### src/rtl/pu_accum_result_queue_if.sv
`default_nettype none
// ============================================================================
// Module  : pu_accum_result_queue_if
// Purpose : Handshake/bus bundle between the control unit and the result queue
// Revision: 1.0 - initial release
// ============================================================================
interface pu_accum_result_queue_if #(
  parameter int DATA_WIDTH = 32,
  parameter int ATTR_WIDTH = 4,
  parameter int DEPTH      = 4
);
  localparam int c_CNT_W = $clog2(DEPTH) + 1;

  logic                  signal_push;
  logic [DATA_WIDTH-1:0] data_in;
  logic [ATTR_WIDTH-1:0] attr_in;
  logic                  signal_oe;
  logic                  signal_clear;
  logic [DATA_WIDTH-1:0] data_out;
  logic [ATTR_WIDTH-1:0] attr_out;
  logic                  full;
  logic                  empty;
  logic [c_CNT_W-1:0]    count;
  logic                  err_overflow;
  logic                  err_underflow;

  modport master (
    output signal_push, data_in, attr_in, signal_oe, signal_clear,
    input  data_out, attr_out, full, empty, count, err_overflow, err_underflow
  );

  modport slave (
    input  signal_push, data_in, attr_in, signal_oe, signal_clear,
    output data_out, attr_out, full, empty, count, err_overflow, err_underflow
  );
endinterface
`default_nettype wire

### src/rtl/pu_accum_result_queue.sv
`default_nettype none
// ============================================================================
// Module  : pu_accum_result_queue
// Purpose : DEPTH-entry result FIFO that re-drives its head onto a wired-OR bus
// Revision: 1.0 - initial release
// ============================================================================
module pu_accum_result_queue #(
  parameter int DATA_WIDTH  = 32,
  parameter int ATTR_WIDTH  = 4,
  parameter int DEPTH       = 4,
  parameter int INVALID_BIT = 0
) (
  input  wire logic clk,
  input  wire logic rst,
  pu_accum_result_queue_if.slave bus
);
  localparam int c_PTR_W   = $clog2(DEPTH);
  localparam int c_CNT_W   = c_PTR_W + 1;
  localparam int c_ENTRY_W = ATTR_WIDTH + DATA_WIDTH;

  logic [c_ENTRY_W-1:0]  r_mem [DEPTH];
  logic [c_PTR_W-1:0]    r_wr_ptr;
  logic [c_PTR_W-1:0]    r_rd_ptr;
  logic [c_CNT_W-1:0]    r_count;
  logic                  r_full;
  logic                  r_empty;
  logic                  r_err_overflow;
  logic                  r_err_underflow;

  logic                  w_pop;
  logic                  w_push;
  logic [c_CNT_W-1:0]    w_count_nxt;
  logic [c_ENTRY_W-1:0]  w_head;
  logic [DATA_WIDTH-1:0] w_data_out;
  logic [ATTR_WIDTH-1:0] w_attr_out;

  // A pop while full frees a slot at the same edge, so a push may proceed.
  assign w_pop  = bus.signal_oe & ~r_empty;
  assign w_push = bus.signal_push & (~r_full | w_pop);
  assign w_head = r_mem[r_rd_ptr];

  always_comb begin
    w_count_nxt = r_count;
    if (w_push && !w_pop) begin
      w_count_nxt = r_count + c_CNT_W'(1);
    end else if (w_pop && !w_push) begin
      w_count_nxt = r_count - c_CNT_W'(1);
    end
  end

  // Storage carries no reset; pointers and count define validity.
  always_ff @(posedge clk) begin
    if (w_push && !bus.signal_clear) begin
      r_mem[r_wr_ptr] <= {bus.attr_in, bus.data_in};
    end
  end

  always_ff @(posedge clk or posedge rst) begin
    if (rst) begin
      r_wr_ptr        <= '0;
      r_rd_ptr        <= '0;
      r_count         <= '0;
      r_full          <= 1'b0;
      r_empty         <= 1'b1;
      r_err_overflow  <= 1'b0;
      r_err_underflow <= 1'b0;
    end else if (bus.signal_clear) begin
      r_wr_ptr        <= '0;
      r_rd_ptr        <= '0;
      r_count         <= '0;
      r_full          <= 1'b0;
      r_empty         <= 1'b1;
      r_err_overflow  <= 1'b0;
      r_err_underflow <= 1'b0;
    end else begin
      if (w_push) begin
        r_wr_ptr <= r_wr_ptr + c_PTR_W'(1);
      end
      if (w_pop) begin
        r_rd_ptr <= r_rd_ptr + c_PTR_W'(1);
      end
      r_count <= w_count_nxt;
      r_full  <= (w_count_nxt == c_CNT_W'(DEPTH));
      r_empty <= (w_count_nxt == '0);
      if (bus.signal_push && !w_push) begin
        r_err_overflow <= 1'b1;
      end
      if (bus.signal_oe && r_empty) begin
        r_err_underflow <= 1'b1;
      end
    end
  end

  // Bus must read as zero when not selected; an empty read flags INVALID_BIT.
  always_comb begin
    w_data_out = '0;
    w_attr_out = '0;
    if (bus.signal_oe) begin
      if (r_empty) begin
        w_attr_out[INVALID_BIT] = 1'b1;
      end else begin
        {w_attr_out, w_data_out} = w_head;
      end
    end
  end

  assign bus.data_out      = w_data_out;
  assign bus.attr_out      = w_attr_out;
  assign bus.full          = r_full;
  assign bus.empty         = r_empty;
  assign bus.count         = r_count;
  assign bus.err_overflow  = r_err_overflow;
  assign bus.err_underflow = r_err_underflow;

endmodule
`default_nettype wire
### src/flat_wrapper.sv
// flat-port wrapper written by rule: the top's interface ports become plain ports
module pu_accum_result_queue_flat 
#(
  parameter int DATA_WIDTH  = 32,
  parameter int ATTR_WIDTH  = 4,
  parameter int DEPTH       = 4,
  parameter int INVALID_BIT = 0
)
  (clk, rst, bus_signal_push, bus_data_in, bus_attr_in, bus_signal_oe, bus_signal_clear, bus_data_out, bus_attr_out, bus_full, bus_empty, bus_count, bus_err_overflow, bus_err_underflow);
  pu_accum_result_queue_if #(.DATA_WIDTH(DATA_WIDTH), .ATTR_WIDTH(ATTR_WIDTH), .DEPTH(DEPTH)) bus_i ();
  input  wire logic clk;
  input  wire logic rst;
  input wire logic [$bits(bus_i.signal_push)-1:0] bus_signal_push;
  input wire logic [$bits(bus_i.data_in)-1:0] bus_data_in;
  input wire logic [$bits(bus_i.attr_in)-1:0] bus_attr_in;
  input wire logic [$bits(bus_i.signal_oe)-1:0] bus_signal_oe;
  input wire logic [$bits(bus_i.signal_clear)-1:0] bus_signal_clear;
  output wire logic [$bits(bus_i.data_out)-1:0] bus_data_out;
  output wire logic [$bits(bus_i.attr_out)-1:0] bus_attr_out;
  output wire logic [$bits(bus_i.full)-1:0] bus_full;
  output wire logic [$bits(bus_i.empty)-1:0] bus_empty;
  output wire logic [$bits(bus_i.count)-1:0] bus_count;
  output wire logic [$bits(bus_i.err_overflow)-1:0] bus_err_overflow;
  output wire logic [$bits(bus_i.err_underflow)-1:0] bus_err_underflow;
  assign bus_i.signal_push = bus_signal_push;
  assign bus_i.data_in = bus_data_in;
  assign bus_i.attr_in = bus_attr_in;
  assign bus_i.signal_oe = bus_signal_oe;
  assign bus_i.signal_clear = bus_signal_clear;
  assign bus_data_out = bus_i.data_out;
  assign bus_attr_out = bus_i.attr_out;
  assign bus_full = bus_i.full;
  assign bus_empty = bus_i.empty;
  assign bus_count = bus_i.count;
  assign bus_err_overflow = bus_i.err_overflow;
  assign bus_err_underflow = bus_i.err_underflow;
  pu_accum_result_queue #(.DATA_WIDTH(DATA_WIDTH), .ATTR_WIDTH(ATTR_WIDTH), .DEPTH(DEPTH), .INVALID_BIT(INVALID_BIT)) u_core (.clk(clk), .rst(rst), .bus(bus_i));
endmodule
### config.mk
export PLATFORM = ihp-sg13g2
export DESIGN_NAME = pu_accum_result_queue_flat
export DESIGN_NICKNAME = d
export VERILOG_FILES = /design/src/rtl/pu_accum_result_queue_if.sv /design/src/rtl/pu_accum_result_queue.sv /design/src/flat_wrapper.sv
export SDC_FILE = /design/constraint.sdc
export NUM_CORES = 1
export LEC_CHECK = 0
export BUFFER_PORTS_ARGS = -buffer_cell sg13g2_buf_2
export CELL_PAD_IN_SITES_DETAIL_PLACEMENT = 0
export CELL_PAD_IN_SITES_GLOBAL_PLACEMENT = 1
export CORE_UTILIZATION = 37
export CTS_CLUSTER_SIZE = 6
export DETAILED_ROUTE_END_ITERATION = 7
export GPL_ROUTABILITY_DRIVEN = 1
export PLACE_DENSITY = 0.64
export SYNTH_ARGS = -nofsm -noshare
export SYNTH_HDL_FRONTEND = slang
export SYNTH_SLANG_ARGS = --single-unit
### constraint.sdc
create_clock -name clk -period 1.3 [get_ports clk]
set_clock_uncertainty 0.05 [all_clocks]
set_input_delay 0.065 -clock clk [delete_from_list [all_inputs] [get_ports clk]]
set_output_delay 0.065 -clock clk [all_outputs]
set_load 0.005 [all_outputs]
==> results of run 1 <==
## worst max-delay path, cell delays in order (launching register included)
cell	delay [ps]
dfrbpq_2	200
buf_8	90
buf_8	100
mux4_1	240
and2_1	80
buf_2	70
## what timing repair did
| item | in CTS | in global routing |
|---|---|---|
| setup buffers | 7 | 7 |
| endpoints found under the setup margin | 44 | 52 |
| hold buffers | 41 | 0 |
| gates resized for setup | 15 | 14 |
| hold endpoints to repair | 153 | 0 |
| pin swaps | 3 | 18 |
## path summary, 6_finish.rpt
check | slack, ps | cells past startpoint | from | endpoint
worst max-delay path | 30 | 5 | u_core.r_rd_ptr[0] | bus_data_out[8]
max in group asynchronous | 600 | 4 | rst | u_core.bus.count[0]
worst max register to register | 80 | 6 | u_core.bus.empty | u_core.r_mem[0][13]
worst min-delay path | 220 | 3 | bus_data_in[14] | u_core.r_mem[2][14]
worst min register to register | 240 | 2 | u_core.bus.err_overflow | u_core.bus.err_overflow
min in group asynchronous | 290 | 3 | rst | u_core.bus.empty
## metal layers
metal,GRT usage,up-vias,share of wire
Metal5,0,-,0
Metal3,0.102,20,0.44
Metal2,0.152,1920,0.55
Metal1,-,2383,-
Metal4,0.000537,0,0.0052
## cell families after synthesis
kind of cell	synth area share
AOI/OAI and AO/OA	0.00744
muxes	0.313
DFF	0.588
buffers and inverters	0.0379
and+or+nand+nor	0.0490
xor gates and xnor gates	0.00450
other	0.000562
## synthesized netlist by cell type (2+ instances only)
master,n,area (sq um)
nor2_1,11,79.8
inv_1,6,32.7
nand2_1,3,21.8
buf_1,12,87.1
nor2b_1,3,27.2
and2_1,37,336
buf_4,9,131
dfrbpq_1,155,7590
mux2_1,147,2670
xnor2_1,3,43.5
buf_8,9,212
a21oi_1,5,45.4
nand2b_1,3,27.2
mux4_1,36,1370
nor3_1,2,18.1
buf_2,3,27.2
nand3_1,3,27.2
## area by class of cell
type	count	area (sq um)	share of cell area
sequential	155	7600	0.436
timing repair buffer	183	2360	0.135
inverter	6	32.7	0.00188
clock buffer	49	1500	0.0864
clock inverter	5	27.2	0.00156
tie	144	1050	0.0600
multi-input combinational	265	4850	0.278
## through the flow
step                setup slack (ps)   util
floorplan                        167      -
global placement                48.0  0.431
detailed placement              1.03  0.431
CTS                           -0.738  0.501
global route                   -38.1  0.505
finish                          28.7  0.505
## power by group
part           switching [uW]  internal [uW]
Sequential                476           8350
Clock                    1610           3660
Combinational             598           1400
## flip-flops by register name, summed over array words and instances, names as in the netlist
register                  flops
u_core.r_mem                144
u_core.bus.count              3
u_core.r_rd_ptr               2
u_core.r_wr_ptr               2
u_core.bus.empty              1
u_core.bus.err_overflow       1
u_core.bus.err_underflow      1
u_core.bus.full               1
==> results.cfg, run 1 <==
[die]
start_util = 0.374
die_area_sq_mm = 0.0492
placementRows = 49
core-area_sq_mm = 0.0345
pin_count = 84
die_y_um = 222
die_w_um = 222
taps = 0

[global_route]
grt_max_degree = 17
grt_pass1_wl_um = 34800
antenna_found_initial = 0
grt_pass1_vias = 5035
track_usage = 0.0626
grt_overflow = 0

[pwr]
total_power_uw = 16100
p_per_area_mw_per_mm2 = 924
vdd_drop_max_uv = 11300
p_leak_uw = 1.22

[yosys]
synth_area_sq_mm = 0.0129
yosysSeqAreaShare = 0.588
synth_area_per_cell_sq_um = 28.1
synth_cell_types = 30
ys.flop_type = dfrbpq_1
yosysWarningCount = 1
synth-seq-cells = 155
synth_cells = 460

[final_layout]
drive_gt1_frac = 0.233
layout_common_cells = 152 x dfrbpq_1, 147 x mux2_1, 144 x tiehi
syn2layout_area_growth_pct = 34.8
final_area_sq_mm = 0.0174
diodes = 0
fin_nets = 845
stdcell_count = 807
layout_commonest_cell = dfrbpq_1
fillers = 1830

[outcome]
violations = fanout limit
outcome = finished, violations left

[route]
finalWirelength_um = 22500
vias = 4323
wl_per_cell_um = 27.9
viasPerCell = 5.36
remaining_drc_errors = 0
wl_metal4_um = 117
ant_nets = 0
wl_metal2_um = 12400
drt-initial-drc-count = 165
wl_metal3_um = 10000
firstDrtPassIters = 4

[sta]
drv_slew = 0
fmax_ghz = 0.787
setup_viol = 0
grt_setup_unrepaired = true
period_share = 0.978
fin_crit_ps = 1270
slew_headroom = 0.905
timing.setup.tns_ps = 0
whs_ps = 224
worst_pin_slew_ps = 237
drv_fanout = 1
hold_violations = 0

[place]
dpl_cell_area_sq_mm = 0.0149
io_buffer_count = 83
globalplace.congestion = 0.484
hpwl_um = 16400
dp.cells = 698

[cts]
clock_latency_ps = 370
clock-root-buffer = buf_8
cts.sinks = 155
cts_tree = done
clockBufferDepth = 3
cts.clk_slew.worst_paths_ps = 30
htree_levels = 5
cts_buffers = 49

[flow_run]
max-cap-violations = 0

[worst_setup_path]
crit_path_end_kind = output pin
startpoint_type = flop
crit_type = flop to output pin
arrival_ps = 1160
cp_max_fo = 7
critPathRequiredTime_ps = 1190

[min_path]
hold_path_class = primary input to flop
Power figures use the tool's default switching activity.
==> inputs of run 2 (changes only) <==
CTS_BUF_LIST = sg13g2_buf_16   (was unset)
==> run 2 against run 1 <==
Net effect: the run still ends with fanout limit unresolved; first-iteration DRC count decreased by 22%; die area unchanged; global-route usage about the same; cell count decreased by 0.50%; flip-flop and latch count unchanged; combinational power about the same; via count increased by 0.37%; core utilization increased by 1.8 points; critical path depth increased by 3; sequential power about the same; non-clock buffer count decreased by 4.
==> results.cfg, run 2 (synthesis results as in run 1) <==
[route]
wl_per_cell_um = 28.3
viasPerCell = 5.40
remaining_drc_errors = 0
vias = 4339
drt-initial-drc-count = 128
firstDrtPassIters = 4
ant_nets = 0
finalWirelength_um = 22700

[worst_setup_path]
rr_worst_depth = 6
arrival_ps = 1390
critPathRequiredTime_ps = 1420
crit_path_end_kind = flop
rr_startpoint = u_core.bus.empty
crit_path_max_incr_delay_ps = 350
crit_path_start = bus_signal_oe
startpoint_type = primary input
cpMaxStageDelayCell = dlygate4sd3_1
crit_chain = dlygate4sd3_1 -> buf_2 -> nand2_2 -> a21o_1 -> or4_1 -> buf_1 -> buf_2 -> mux2_1
cp_max_fo = 8
crit_path_frequent_cell = buf_2
crit_type = primary input to flop

[global_route]
top_usage_layer = Metal2
antenna_found_initial = 0
track_usage = 0.0631
grt_pass1_wl_um = 35000
use_metal3 = 0.101
grt_overflow = 0
grt_use_metal2 = 0.156
grt_pass1_vias = 5009
grt_util_metal4 = 0.000985
grt_max_degree = 17

[flow_run]
max-cap-violations = 0

[place]
place_ws_ps = 1.03
hpwl_um = 16400
dpl_cell_area_sq_mm = 0.0149
globalplace.congestion = 0.484
io_buffer_count = 83

[cts]
clockBufferDepth = 3
cts.clk_slew.worst_paths_ps = 20
cts.sinks = 155
htree_levels = 5
cts_tree = done
cts_buffers = 49
clock-root-buffer = buf_16
clock_latency_ps = 290

[sta]
period_share = 0.971
worst_pin_slew_ps = 234
slew_headroom = 0.907
setup_viol = 0
grt_setup_unrepaired = true
fmax_ghz = 0.792
setup_slack_ps = 37.4
drv_fanout = 1
fin_crit_ps = 1260
hold_violations = 0
drv_slew = 0

[final_layout]
top_register = u_core.r_mem
layout_common_cells = 152 x dfrbpq_1, 147 x mux2_1, 144 x tiehi
drive_gt1_frac = 0.228
syn2layout_area_growth_pct = 39.7
layout_commonest_cell = dfrbpq_1
final_area_sq_mm = 0.0180
fin_nets = 841
fillers = 1780
largest_reg_flops = 144
diodes = 0

[pwr]
p_per_area_mw_per_mm2 = 1010
total_power_uw = 18200
p_leak_uw = 1.20
vdd_drop_max_uv = 10500

[min_path]
min_from = u_core.bus.err_overflow
hold_path_class = flop to flop
worstHoldPathCells = 2

[die]
start_util = 0.374
die_area_sq_mm = 0.0492
die_w_um = 222
die_y_um = 222
core-area_sq_mm = 0.0345
placementRows = 49
pin_count = 84
taps = 0

[outcome]
violations = fanout limit
outcome = finished, violations left
[run 2: timing repair]
item,4_1_cts,5_1_grt
hold buffers,40,0
gates resized for setup,4,21
setup buffers,2,9
pin swaps,0,4
endpoints found under the hold margin,151,0
endpoints found under the setup margin,39,60
[run 2: power by group]
part | internal (uW) | switching (uW)
logic | 1380 | 593
registers | 8360 | 478
clock network | 5460 | 1940
[run 2: final cells by class]
class / count / area, sq um / area share
sequential: 155 / 7600 / 0.421
multi-input combinational: 265 / 4840 / 0.268
timing repair buffer: 179 / 2280 / 0.126
clock buffer: 49 / 2220 / 0.123
tie: 144 / 1050 / 0.0579
inverter: 6 / 32.7 / 0.00181
clock inverter: 5 / 27.2 / 0.00151
[run 2: layer usage]
layer	wire (um)	vias up	share of wire
Metal2	12500	1932	0.55
Metal3	10000	29	0.44
Metal5	0	-	0
Metal4	178	0	0.0078
Metal1	-	2378	-
[run 2: worst paths after layout]
kind | endpoint | slack, ps
setup / recovery | u_core.r_mem[0][13] | 40
hold / removal | u_core.bus.err_overflow | 240
setup reg to reg | u_core.r_mem[0][13] | 80
hold reg to reg | u_core.bus.err_overflow | 240
max in group asynchronous | u_core.r_rd_ptr[1] | 520
min in group asynchronous | u_core.bus.empty | 380
[run 2: per-stage QoR]
stage | utilization | hold slack, ps | instances | TNS [ps]
floorplan | - | 133 | 603 | 0
detailed placement | 0.431 | 219 | 698 | 0
global placement | 0.431 | 213 | 698 | 0
CTS | 0.516 | 238 | 794 | 0
finish | 0.523 | 238 | 803 | 0
global route | 0.523 | 261 | 803 | -2.80
[run 2: worst max-delay path, delay by kind of cell]
| kind | cells | cell delay (ps) |
|---|---|---|
| AO/OA/AOI/OAI | 1 | 160 |
| buffers and inverters | 4 | 740 |
| multiplexers | 1 | 160 |
| AND/OR/NAND/NOR | 2 | 250 |
==> inputs of run 3 (changes only) <==
GPL_TIMING_DRIVEN = 0   (was unset)
==> run 3 against run 2 <==
Net effect: cell count is 1.7% higher; routed wire length is 9.2% higher; first-iteration DRC count is 8.6% higher; power is 0.81% higher; die area stayed put; critical path type is now flop to flop; critical path depth is 1 higher; largest cell class unchanged; global-route usage is 0.61 points higher; the run still ends with fanout limit unresolved; highest routed layer unchanged; register-to-register slack worse by 40 ps.
==> results.cfg, run 3 (synthesis results as in run 1) <==
[place]
place_ws_ps = -692
dpl_cell_area_sq_mm = 0.0149
io_buffer_count = 82
globalplace.congestion = 0.483
hpwl_um = 18100

[sta]
drv_slew = 0
worst_pin_slew_ps = 262
drv_fanout = 1
fin_crit_ps = 1260
setup_viol = 0
setup_slack_ps = 41.0
grt_setup_unrepaired = true
hold_violations = 0
fmax_ghz = 0.794
slew_headroom = 0.895
period_share = 0.968

[route]
viasPerCell = 5.48
wl_per_cell_um = 30.3
vias = 4477
finalWirelength_um = 24800
remaining_drc_errors = 0
drt-initial-drc-count = 139
ant_nets = 0
firstDrtPassIters = 4

[final_layout]
fin_nets = 855
diodes = 0
final_util = 0.546
largest_reg_flops = 144
drive_gt1_frac = 0.244
layout_common_cells = 153 x dfrbpq_1, 147 x mux2_1, 144 x tiehi
final_area_sq_mm = 0.0188
top_register = u_core.r_mem
syn2layout_area_growth_pct = 45.7
layout_commonest_cell = dfrbpq_1

[cts]
cts_buffers = 49
cts.clk_slew.worst_paths_ps = 20
cts_tree = done
clockBufferDepth = 3
cts.sinks = 155
clock-root-buffer = buf_16
htree_levels = 5
clock_latency_ps = 290

[pwr]
p_per_area_mw_per_mm2 = 975
p_leak_uw = 1.17
vdd_drop_max_uv = 18800

[worst_setup_path]
cp_max_fo = 8
crit_type = flop to flop
arrival_ps = 1370
crit_path_end_kind = flop
startpoint_type = flop
rr_startpoint = u_core.bus.empty
r2r_slack_ps = 40
critPathRequiredTime_ps = 1410
crit_path_start = u_core.bus.empty

[die]
taps = 0
pin_count = 84
die_y_um = 222
placementRows = 49
die_area_sq_mm = 0.0492
start_util = 0.374
core-area_sq_mm = 0.0345
die_w_um = 222

[flow_run]
max-cap-violations = 0

[global_route]
antenna_found_initial = 0
track_usage = 0.0691
grt_pass1_wl_um = 38000
grt_overflow = 0
grt_max_degree = 17
grt_pass1_vias = 5097

[min_path]
hold_path_class = primary input to async pin

[outcome]
violations = fanout limit
outcome = finished, violations left
[run 3: cell count changes in the layout (fill, tap and decap cells not counted), moves of 2 or more]
cell / previous run / this run
buf_4: 17 / 10
buf_1: 16 / 14
buf_8: 8 / 29
and2_2: 4 / 2
buf_2: 93 / 86
dlygate4sd3_1: 40 / 38
buf_16: 54 / 65
and2_1: 33 / 35
[run 3: critical path, cell delays in order (launching register included)]
cell and delay [ps]:
dfrbpq_2 190, nand2_2 60, buf_4 110, a21oi_2 80, nand3_1 110, buf_4 120
buf_8 100, buf_4 90, buf_8 90, mux2_1 140
[run 3: repair_timing]
action,in CTS,in global routing
resized for setup,114,18
setup endpoints to repair,176,111
hold buffers,38,0
pin swaps,9,3
setup buffers,8,5
hold endpoints to repair,146,0
[run 3: power breakdown]
part           total [uW]  internal, uW  switching, uW
sequential           8830          8360            475
combinational        2150          1500            653
clock                7370          5460           1910
total               18400         15300           3040
[run 3: routing by layer]
layer	vias up	routed length (um)	global-route usage
Metal2	2029	13600	0.167
Metal1	2426	-	-
Metal5	-	0	0
Metal3	22	11200	0.114
Metal4	0	68	0.000627
[run 3: final cells by class]
type	instances	area, sq um
Sequential cell	155	7600
Multi-Input combinational cell	265	4840
Inverter	6	32.7
Fill cell	1743	15700
Timing Repair Buffer	163	2390
Clock buffer	49	2220
Tie cell	144	1050
Buffer	30	666
Clock inverter	5	27.2
[run 3: worst paths after layout]
path | to | cells past startpoint
setup reg to reg | u_core.r_mem[1][8] | 9
max in group asynchronous | u_core.r_rd_ptr[0] | 3
setup / recovery | u_core.r_mem[1][8] | 9
hold reg to reg | u_core.bus.err_underflow | 2
min in group clk | u_core.bus.full | 5
hold / removal | u_core.r_wr_ptr[0] | 2
[run 3: stage by stage]
stage                     hold WS (ps)  power, uW  instances  TNS (ps)
final                             41.2      18400        817         0
after global routing              35.3      19000        817      -175
after CTS                         22.3      18400        814     -71.6
after detailed placement           222      10800        716    -66080
after global placement             222      10600        685      -416
after floorplan                    133      10100        603         0
